--- src/rtl/logic_gate_lab.sv ---
// rtl/logic_gate_lab.sv - debounced multi-input gate demonstrator with button-selected gate function
module logic_gate_lab #(
    parameter int NUM_IN          = 2,
    parameter int DEBOUNCE_CYCLES = 1000000,
    parameter int RESET_MODE      = 5
) (
    input  logic              I_P_CLK,
    input  logic              I_P_RST_N,
    input  logic [NUM_IN-1:0] I_P_SW,
    input  logic              I_P_BTN_MODE,
    output logic [NUM_IN-1:0] O_P_LED_IN,
    output logic              O_P_LED_GATE,
    output logic [5:0]        O_P_LED_MODE
);

    typedef enum logic [2:0] {
        MODE_AND  = 3'd0,
        MODE_OR   = 3'd1,
        MODE_XOR  = 3'd2,
        MODE_NAND = 3'd3,
        MODE_NOR  = 3'd4,
        MODE_XNOR = 3'd5
    } mode_t;

    // Switches occupy the low bits, the mode button the top bit.
    localparam int NSIG = NUM_IN + 1;
    localparam int CW   = (DEBOUNCE_CYCLES > 1) ? $clog2(DEBOUNCE_CYCLES) : 1;
    localparam logic [CW-1:0] CNT_LAST = CW'(DEBOUNCE_CYCLES - 1);
    localparam mode_t MODE_RST = mode_t'(3'(RESET_MODE));

    if (NUM_IN < 2 || NUM_IN > 8) begin : g_bad_num_in
        $fatal(1, "logic_gate_lab: NUM_IN must be in 2..8");
    end
    if (DEBOUNCE_CYCLES < 2) begin : g_bad_debounce
        $fatal(1, "logic_gate_lab: DEBOUNCE_CYCLES must be at least 2");
    end
    if (RESET_MODE < 0 || RESET_MODE > 5) begin : g_bad_reset_mode
        $fatal(1, "logic_gate_lab: RESET_MODE must be in 0..5");
    end

    logic [NSIG-1:0]   raw;
    logic [NSIG-1:0]   sync1;
    logic [NSIG-1:0]   sync2;
    logic [NSIG-1:0]   stable;
    logic [NUM_IN-1:0] sw_stable;
    logic              btn_stable;
    logic              btn_prev;
    logic              btn_rise;
    logic [1:0]        sync_fill;
    logic              btn_armed;
    mode_t             mode;
    mode_t             mode_next;
    logic              gate_next;
    logic              gate_q;

    assign raw        = {I_P_BTN_MODE, I_P_SW};
    assign sw_stable  = stable[NUM_IN-1:0];
    assign btn_stable = stable[NUM_IN];

    // Two-flop synchroniser for every switch and the button.
    always_ff @(posedge I_P_CLK or negedge I_P_RST_N) begin
        if (!I_P_RST_N) begin
            sync1 <= '0;
            sync2 <= '0;
        end else begin
            sync1 <= raw;
            sync2 <= sync1;
        end
    end

    for (genvar i = 0; i < NSIG; i++) begin : g_deb
        logic [CW-1:0] cnt;
        logic          lvl;

        // Accept a new level only after it has differed for DEBOUNCE_CYCLES consecutive cycles.
        always_ff @(posedge I_P_CLK or negedge I_P_RST_N) begin
            if (!I_P_RST_N) begin
                cnt <= '0;
                lvl <= 1'b0;
            end else if (sync2[i] == lvl) begin
                cnt <= '0;
            end else if (cnt == CNT_LAST) begin
                lvl <= sync2[i];
                cnt <= '0;
            end else begin
                cnt <= cnt + CW'(1);
            end
        end

        assign stable[i] = lvl;
    end

    // A button held through reset must be seen released (after the synchroniser
    // has refilled) before a press may advance the mode.
    assign btn_rise = btn_stable & ~btn_prev & btn_armed;

    // Edge-detect register and press arming.
    always_ff @(posedge I_P_CLK or negedge I_P_RST_N) begin
        if (!I_P_RST_N) begin
            btn_prev  <= 1'b0;
            sync_fill <= 2'b00;
            btn_armed <= 1'b0;
        end else begin
            btn_prev  <= btn_stable;
            sync_fill <= {sync_fill[0], 1'b1};
            btn_armed <= btn_armed | (sync_fill[1] & ~sync2[NUM_IN]);
        end
    end

    // Mode state register.
    always_ff @(posedge I_P_CLK or negedge I_P_RST_N) begin
        if (!I_P_RST_N) begin
            mode <= MODE_RST;
        end else begin
            mode <= mode_next;
        end
    end

    // Mode advance on a debounced press; illegal codes recover to AND.
    always_comb begin
        mode_next = mode;
        if (mode > MODE_XNOR) begin
            mode_next = MODE_AND;
        end else if (btn_rise) begin
            mode_next = (mode == MODE_XNOR) ? MODE_AND : mode_t'(mode + 3'd1);
        end
    end

    // Gate function over all debounced switches for the current mode.
    always_comb begin
        gate_next = 1'b0;
        case (mode)
            MODE_AND:  gate_next = &sw_stable;
            MODE_OR:   gate_next = |sw_stable;
            MODE_XOR:  gate_next = ^sw_stable;
            MODE_NAND: gate_next = ~&sw_stable;
            MODE_NOR:  gate_next = ~|sw_stable;
            MODE_XNOR: gate_next = ~^sw_stable;
            default:   gate_next = 1'b0;
        endcase
    end

    // Registered gate result.
    always_ff @(posedge I_P_CLK or negedge I_P_RST_N) begin
        if (!I_P_RST_N) begin
            gate_q <= 1'b0;
        end else begin
            gate_q <= gate_next;
        end
    end

    assign O_P_LED_IN   = sw_stable;
    assign O_P_LED_GATE = gate_q;
    assign O_P_LED_MODE = (mode > MODE_XNOR) ? 6'd0 : (6'd1 << mode);

endmodule

--- config.mk ---
export PLATFORM = ihp-sg13g2
export DESIGN_NAME = logic_gate_lab
export DESIGN_NICKNAME = d
export VERILOG_FILES = /design/src/rtl/logic_gate_lab.sv
export SDC_FILE = /design/constraint.sdc
export NUM_CORES = 1
export LEC_CHECK = 0
export BUFFER_PORTS_ARGS = -buffer_cell sg13g2_buf_1
export CORE_AREA = 18 18 130 133
export CTS_CLUSTER_DIAMETER = 150
export DETAILED_ROUTE_END_ITERATION = 10
export DIE_AREA = 0 0 148 151
export GPL_TIMING_DRIVEN = 0
export PLACE_DENSITY_LB_ADDON = 0.12
export SYNTH_ARGS = -nofsm -noshare
export SYNTH_HDL_FRONTEND = slang
export SYNTH_SLANG_ARGS = --single-unit
--- constraint.sdc ---
create_clock -name I_P_CLK -period 1.44 [get_ports I_P_CLK]
set_clock_uncertainty 0.2 [all_clocks]
set_input_delay 0.144 -clock I_P_CLK [delete_from_list [all_inputs] [get_ports I_P_CLK]]
set_output_delay 0.144 -clock I_P_CLK [all_outputs]
set_load 0.005 [all_outputs]
Word level (Yosys, flattened, before mapping)
Index checks and enable logic that the tools add are counted.
{ "op_classes": {"n_eq_ne": 11, "reduce_logical": 11, "addsub": 4, "n_shift": 1, "magnitude_cmp": 1, "bitwise_logic": 9, "muxes": 11} }
{ "ops": {"columns": ["operator", "count"], "rows": [
  ["$mux 20", 6],
  ["$add 20x1->20 const B", 3],
  ["$eq 20x20->1 const B", 3],
  ["$mux 3", 3],
  ["$reduce_and 2->1", 4],
  ["$eq 3x2->1 const B", 2],
  ["$eq 3x3->1 const B", 2],
  ["$mux 6", 1],
  ["$pmux 1 s6", 1],
  ["$shl 1x3->6 const A", 1],
  ["$not 1->1", 5],
  ["$add 3x1->3 const B", 1],
  ["$and 1x1->1", 3],
  ["$eq 1x1->1", 3],
  ["$eq 3x1->1 const B", 1],
  ["$gt 3x3->1 const B", 1],
  ["$logic_not 3->1", 1],
  ["$logic_not 1->1", 2],
  ["$reduce_bool 2->1", 1],
  ["$reduce_or 2->1", 1],
  ["$reduce_xnor 2->1", 1],
  ["$reduce_xor 2->1", 1],
  ["$or 1x1->1", 1]
]} }
{ "totals": {"inputBits": 5, "output_inout_bits": 9, "reg_bits": 77, "word_cells": 61} }

Longest topological paths before layout
Gate-level depths: netlist of run 1.
{ "depth": {"ltp_word": 5, "mapped_depth": 6, "mapped_depth_nobuf": 4} }

Worst setup path after synthesis of run 1
OpenSTA, ideal clock, no wires.
{ "synth_path": {"path_type": "register to register", "startpoint": "reg g_deb[2].cnt[6]", "endpoint": "reg g_deb[2].cnt[19]", "period_less_slack_ns": 1.210, "n_path_buf": 2, "setup_time_ns": 0.123, "t_arrival_ns": 0.887, "setup_slack_ns": 0.230, "stages_incl_launch_ff": 7, "path_cell_list": "dfrbpq_1 nand4_1 buf_4 or4_1 buf_4 or3_1 a21oi_1"} }
{ "synth_between": {"elab_chain_cells": 3, "word_cells_on_any_way": 4} }
{ "synth_lines": {"columns": ["element", "line", "rtl"], "rows": [
  ["from (decl)", "72", "logic [CW-1:0] cnt;"],
  ["from (signal assigned)", "86", "cnt <= cnt + CW'(1);"],
  ["$add 20x1->20 or $eq 20x20->1 (tied branches)", "86, 82", null],
  ["$mux 20 *", "82", "end else if (cnt == CNT_LAST) begin"],
  ["$mux 20 *", "80", "end else if (sync2[i] == lvl) begin"]
]} }
Mark *: on every way between the ends. The rest lies on a longest branch, timed or not.
A chain may end at the register's enable or synchronous reset.

Final worst setup path of run 1
{ "layout_path": {"startpoint": "reg g_deb[2].cnt[7]", "endpoint": "reg g_deb[2].cnt[18]"} }
The elaborated chain is that of the path after synthesis.

==> run metrics, run 1 <==
CORE AREA 12600 um^2; Site Rows 30; per-cell routed wire length 21.7 um; most frequent cell after synthesis dfrbpq_1; CTS max path bufs 2; cell area after synthesis 6760 um^2; slew of the pin with the lowest slew margin 0.286 ns; DR iter-0 viols 142; DIE HEIGHT 151 um; nets 452; HP Class reg2reg; Finished Layout Cells 448; post-route cell area 7720 um^2; final antenna-violating net count 0; post-synth net total 377; outcome finished with violations; DR WL Metal4 216 um; global-route wire length before repair 16400 um; Area Overhead vs Synth 14.3%; DRC viols 0; final core utilization 61.2%; DR vias 2753; initial antenna violation count 0; total congestion overflow 0; iteration count of the initial detailed-routing pass 4; CTS Root Cell buf_4; mean area per synthesized cell 18.2 um^2; failing checks hold timing, fanout limit; hold slack -0.00206 ns; vias in the first global route 2817; IO buf count 13; max-fanout violation count 1; Critical Path Fanout Max 8; Post-DP HPWL 6660 um; critical path capture point type flop; H-tree levels 4; Vias per Instance 6.15; Die W 148 um; fin. max-slew vios 0; share of cells above drive strength 1 10.3%; largest net degree at the start of global routing 17; post-route setup slack 0.0823 ns; Num CTS Buffers 17; total power 4.40 mW; Synth area leader dfrbpq_1; final worst path period share 94.3%; VDD IR-drop max 0.00511 V; post-synth top area share 55.8%; Arr. time, crit path 1.36 ns; tap cells 0; die area 22300 um^2; CTS Sinks 77; wl on Metal2 5390 um; fmax 737 MHz; pwr dens 570 nW/um^2; Final min period 1.36 ns; CTS tree built; Skew-Pair Late Insertion Delay 0.33 ns; routability congestion estimate from global placement 0.449; Commonest cells post-synth 77 x dfrbpq_1, 60 x nor2_1, 35 x xnor2_1, 24 x nand2_1, 19 x nand4_1; Synth area leaders dfrbpq_1 56%, xnor2_1 7.5%, nor2_1 6.4%; Setup TNS 0 ns; YS warnings 1; Starting Density 53.5%; IO Pins 14; fill cell count 636; Antenna Cells 0; top_reg_cell synth dfrbpq_1; Final setup viols 0; final WL 9710 um; GRT Total Usage 6.40%; Max-slew headroom 88.6%; WP data required 1.45 ns; clk slew on worst S/H paths 0.03 ns; DP Cell Count 404; maxcap violations 0; Pleak 345 nW; WS Path Type reg2reg; Seq/Total Area, Yosys 55.8%; Fin. Hold Viols 1; Unique masters post-synth 28; Routed Metal3 length 4100 um; synthesized instance count 372; Placed Area 6990 um^2; Yosys reg bits 77; critical path launch point type flop; Setup WS pre-CTS -0.0435 ns
cell usage in the layout, fill, tap and decap left out, drive strengths merged, types with 6 or more instances in the layout:
master       Yosys  final
dfrbpq          77     77
nor4            15     15
inv             15     18
nand3           12     12
dlygate4sd3      0      6
nor3            13     13
a21oi           11     11
mux2             7      7
o21ai           14     14
xnor2           35     35
and2             7      7
nand2           24     24
nand4           19     19
buf             14     81
nor2            60     60
nor2b            6      6
xor2            15     15
final timing paths:
check	startpoint	depth (start not counted)	endpoint	slack, ns
worst max-delay path	g_deb[2].cnt[7]$_DFF_PN0_	7	g_deb[2].cnt[18]$_DFF_PN0_	0.08
worst min-delay path	sync1[0]$_DFF_PN0_	0	sync2[0]$_DFF_PN0_	-0.002
worst max register to register	g_deb[2].cnt[7]$_DFF_PN0_	7	g_deb[2].cnt[18]$_DFF_PN0_	0.08
worst min register to register	sync1[0]$_DFF_PN0_	0	sync2[0]$_DFF_PN0_	-0.002
max in group asynchronous	I_P_RST_N	4	btn_stable$_DFFE_PN0P_	0.46
min in group asynchronous	I_P_RST_N	2	g_deb[2].cnt[5]$_DFF_PN0_	0.02
sequential cells by signal (all words and copies together) (netlist names):
name	flops
mode	3
g_deb.cnt	60
btn_stable	1
sync1	3
O_P_LED_GATE	1
btn_armed	1
sync_fill	2
btn_prev	1
sync2	3
g_deb.lvl	2
per-layer routing:
| metal | GRT usage (%) | vias up | part of all wire, % |
|---|---|---|---|
| Metal1 | - | 1481 | - |
| Metal2 | 17.2 | 1231 | 55 |
| Metal3 | 9.45 | 39 | 42 |
| Metal5 | 0 | - | 0.093 |
| Metal4 | 0 | 2 | 2.2 |
what timing repair did:
action	in CTS	in global routing
resized for setup	1	20
setup endpoints to repair	10	22
setup buffers	5	14
pin swaps	2	7
endpoints found under the hold margin	6	0
hold buffers	6	0
where the power goes:
group	switching [mW]	internal [mW]	total [mW]
clock network	0.534	0.841	1.38
logic	0.0619	0.0365	0.0985
registers	0.0170	2.91	2.93
total	0.613	3.79	4.40
area by class of cell:
| type | count | area (um^2) | area share [%] |
|---|---|---|---|
| Buffer | 14 | 152 | 1.97 |
| Clock buffer | 17 | 392 | 5.07 |
| Tie cell | 1 | 7.26 | 0.0940 |
| Sequential cell | 77 | 3790 | 49.0 |
| Clock inverter | 3 | 16.3 | 0.211 |
| Timing Repair Buffer | 56 | 490 | 6.34 |
| Multi-Input combinational cell | 265 | 2800 | 36.2 |
| Inverter | 15 | 81.6 | 1.06 |
critical path, cell delays in order (launching register included):
cell and delay [ns]:
dfrbpq_2 0.20, nand4_1 0.13, buf_4 0.11, buf_8 0.08, or4_1 0.22, buf_8 0.09
or3_1 0.15, a21oi_2 0.06
cells by family after synthesis:
group,Yosys count,synth area share [%]
simple gates,180,24.3
xor+xnor,50,10.7
other cells,1,0.107
mux,7,1.88
compound gates,28,3.92
flops,77,55.8
buf+inv,29,3.25
No activity file was read; power rests on OpenSTA's default activity.
==> run 2: changes to the inputs <==
--- a/config.mk
+++ b/config.mk
@@ -10,8 +10,9 @@
 export CTS_CLUSTER_DIAMETER = 150
 export DETAILED_ROUTE_END_ITERATION = 10
 export DIE_AREA = 0 0 148 151
-export GPL_TIMING_DRIVEN = 0
+export GPL_TIMING_DRIVEN = 1
 export PLACE_DENSITY_LB_ADDON = 0.12
+export SLEW_MARGIN = 20
 export SYNTH_ARGS = -nofsm -noshare
 export SYNTH_HDL_FRONTEND = slang
 export SYNTH_SLANG_ARGS = --single-unit
==> run metrics, run 2 (synthesis results as in run 1) <==
outcome finished with violations; failing checks hold timing, fanout limit; CTS max path bufs 2 (unchanged); share of cells above drive strength 1 6.16% (-4.1 points); global-route wire length before repair 15900 um (-2.9%); commonest non-fill, non-tap cell in the layout dfrbpq_1; CTS Root Cell buf_4; DR iter-0 viols 134 (-5.6%); Die W 148 um (unchanged); r2r startpoint g_deb[1].cnt[0]$_DFF_PN0_; vias in the first global route 2761 (-2.0%); largest net degree at the start of global routing 17 (unchanged); total congestion overflow 0 (unchanged); Reg2Reg Depth 5 (-2); pwr dens 583 nW/um^2 (+2.2%); most frequent cells in the layout 77 x dfrbpq_1, 60 x nor2_1, 47 x buf_1; Reg2Reg Setup Slack 0.08 ns (about the same); H-tree levels 4 (unchanged); Largest Register g_deb.cnt; Num CTS Buffers 17 (unchanged); max reg flops 60 (unchanged); maxcap violations 0 (unchanged); clk slew on worst S/H paths 0.03 ns (about the same); final antenna-violating net count 0 (unchanged); HP Class reg2reg; IO buf count 13 (unchanged); max-fanout violation count 1 (unchanged); WP data required 1.45 ns (about the same); routability congestion estimate from global placement 0.453 (+0.85%); final WL 9150 um (-5.7%); Post-DP HPWL 6680 um (+0.25%); final worst path period share 94.4% (about the same); fmax 736 MHz (about the same); iteration count of the initial detailed-routing pass 5 (+1); Fin. Hold Viols 1 (unchanged); Vias per Instance 6.08 (-0.99%); WS Path Type reg2reg; Area Overhead vs Synth 11.7%; DR WL Metal4 113 um (-48%); Antenna Cells 0 (unchanged); Max-slew headroom 87.7% (-0.85 points); CORE AREA 12600 um^2 (unchanged); DIE HEIGHT 151 um (unchanged); Final setup viols 0 (unchanged); top sig layer Metal4; storage element area 3770 um^2 (-0.38%); critical path capture point type flop; Starting Density 53.5% (unchanged); hold slack -0.00320 ns (-0.00114 ns); Skew-Pair Late Insertion Delay 0.33 ns (about the same); nets 442 (-2.2%); DRC viols 0 (unchanged); initial antenna violation count 0 (unchanged); Routed Metal3 length 3780 um (-7.7%); per-cell routed wire length 20.9 um (-3.6%); area of the multi-input gates 2770 um^2 (-1.2%); wl on Metal2 5260 um (-2.3%); fill cell count 637 (+0.16%); Arr. time, crit path 1.37 ns (about the same); hold depth 0 (unchanged); post-CTS setup buffer count 0 (-5); tap cells 0 (unchanged); slew of the pin with the lowest slew margin 0.308 ns (+0.0214 ns); critical path launch point type flop; Setup TNS 0 ns (unchanged); fin. max-slew vios 0 (unchanged); die area 22300 um^2 (unchanged); Hold Path Sink sync_fill[1]$_DFF_PN0_; total power 4.40 mW (-0.11%); CTS Sinks 77 (unchanged); hold_sp sync_fill[0]$_DFF_PN0_; Critical Path Fanout Max 6 (-2); IO Pins 14 (unchanged); RSZ-0062 raised after global routing no; Final min period 1.36 ns (+0.00129 ns); Pleak 357 nW (+3.6%); r2r endpoint g_deb[1].cnt[16]$_DFF_PN0_; CTS tree built; VDD IR-drop max 0.0128 V (+150%); DR vias 2665 (-3.2%); Site Rows 30 (unchanged); GRT Total Usage 6.18% (-0.22 points)
[run 2: cell types whose count changed in the layout (fill, tap and decap cells not counted), moves of 2 or more]
cell | before | now
buf_1 | 51 | 47
buf_4 | 6 | 2
buf_8 | 18 | 16
dfrbpq_1 | 69 | 77
dfrbpq_2 | 8 | 0
nor4_1 | 11 | 14
nor4_2 | 4 | 1
[run 2: critical path, cell delays in order (launching register included)]
cell	delay, ns
dfrbpq_1	0.24
and4_2	0.24
nand4_1	0.15
o21ai_1	0.15
buf_1	0.18
nor2_1	0.07
[run 2: where the power goes]
part	internal (mW)	total [mW]	switching, mW
Sequential	2.91	2.92	0.0152
Combinational	0.0381	0.0979	0.0597
Clock	0.842	1.38	0.533
[run 2: worst max-delay path by stage]
stage | start | cells past startpoint | end
global route | g_deb[1].cnt[0]$_DFF_PN0_ | 5 | g_deb[1].cnt[18]$_DFF_PN0_
floorplan | g_deb[2].cnt[6]$_DFF_PN0_ | 6 | g_deb[2].cnt[19]$_DFF_PN0_
global placement | g_deb[1].cnt[0]$_DFF_PN0_ | 5 | g_deb[1].cnt[13]$_DFF_PN0_
CTS | g_deb[1].cnt[0]$_DFF_PN0_ | 5 | g_deb[1].cnt[13]$_DFF_PN0_
detailed placement | g_deb[1].cnt[0]$_DFF_PN0_ | 5 | g_deb[1].cnt[13]$_DFF_PN0_
finish | g_deb[1].cnt[0]$_DFF_PN0_ | 5 | g_deb[1].cnt[16]$_DFF_PN0_
[run 2: metrics by stage]
step                      utilization (%)  hold slack [ns]  setup slack, ns  instance area, um^2  std cells
after detailed placement             55.6          -0.0139           0.0861                 7020        411
final                                59.8         -0.00320           0.0810                 7550        438
after CTS                            59.7         0.000602           0.0754                 7540        438
after global placement               55.6          -0.0147            0.101                 7020        411
after floorplan                         -          -0.0238            0.230                 6760        372
after global routing                 59.8          0.00536           0.0110                 7550        438
[run 2: area by class of cell]
cell class	count	share of cell area, %
repair buffers	60	6.83
inverters	15	1.08
clock inverters	3	0.216
multi-input cells	265	36.6
clock buffers	17	5.19
tie cells	1	0.0961
flip-flops and latches	77	50.0
[run 2: layer usage]
metal,up-vias,track usage [%]
Metal3,34,9.02
Metal5,-,0
Metal2,1168,16.7
Metal1,1463,-
Metal4,0,0
[run 2: timing repair]
action,CTS,global route
endpoints found under the hold margin,8,0
endpoints found under the setup margin,0,6
resized for setup,0,3
hold buffers,7,0
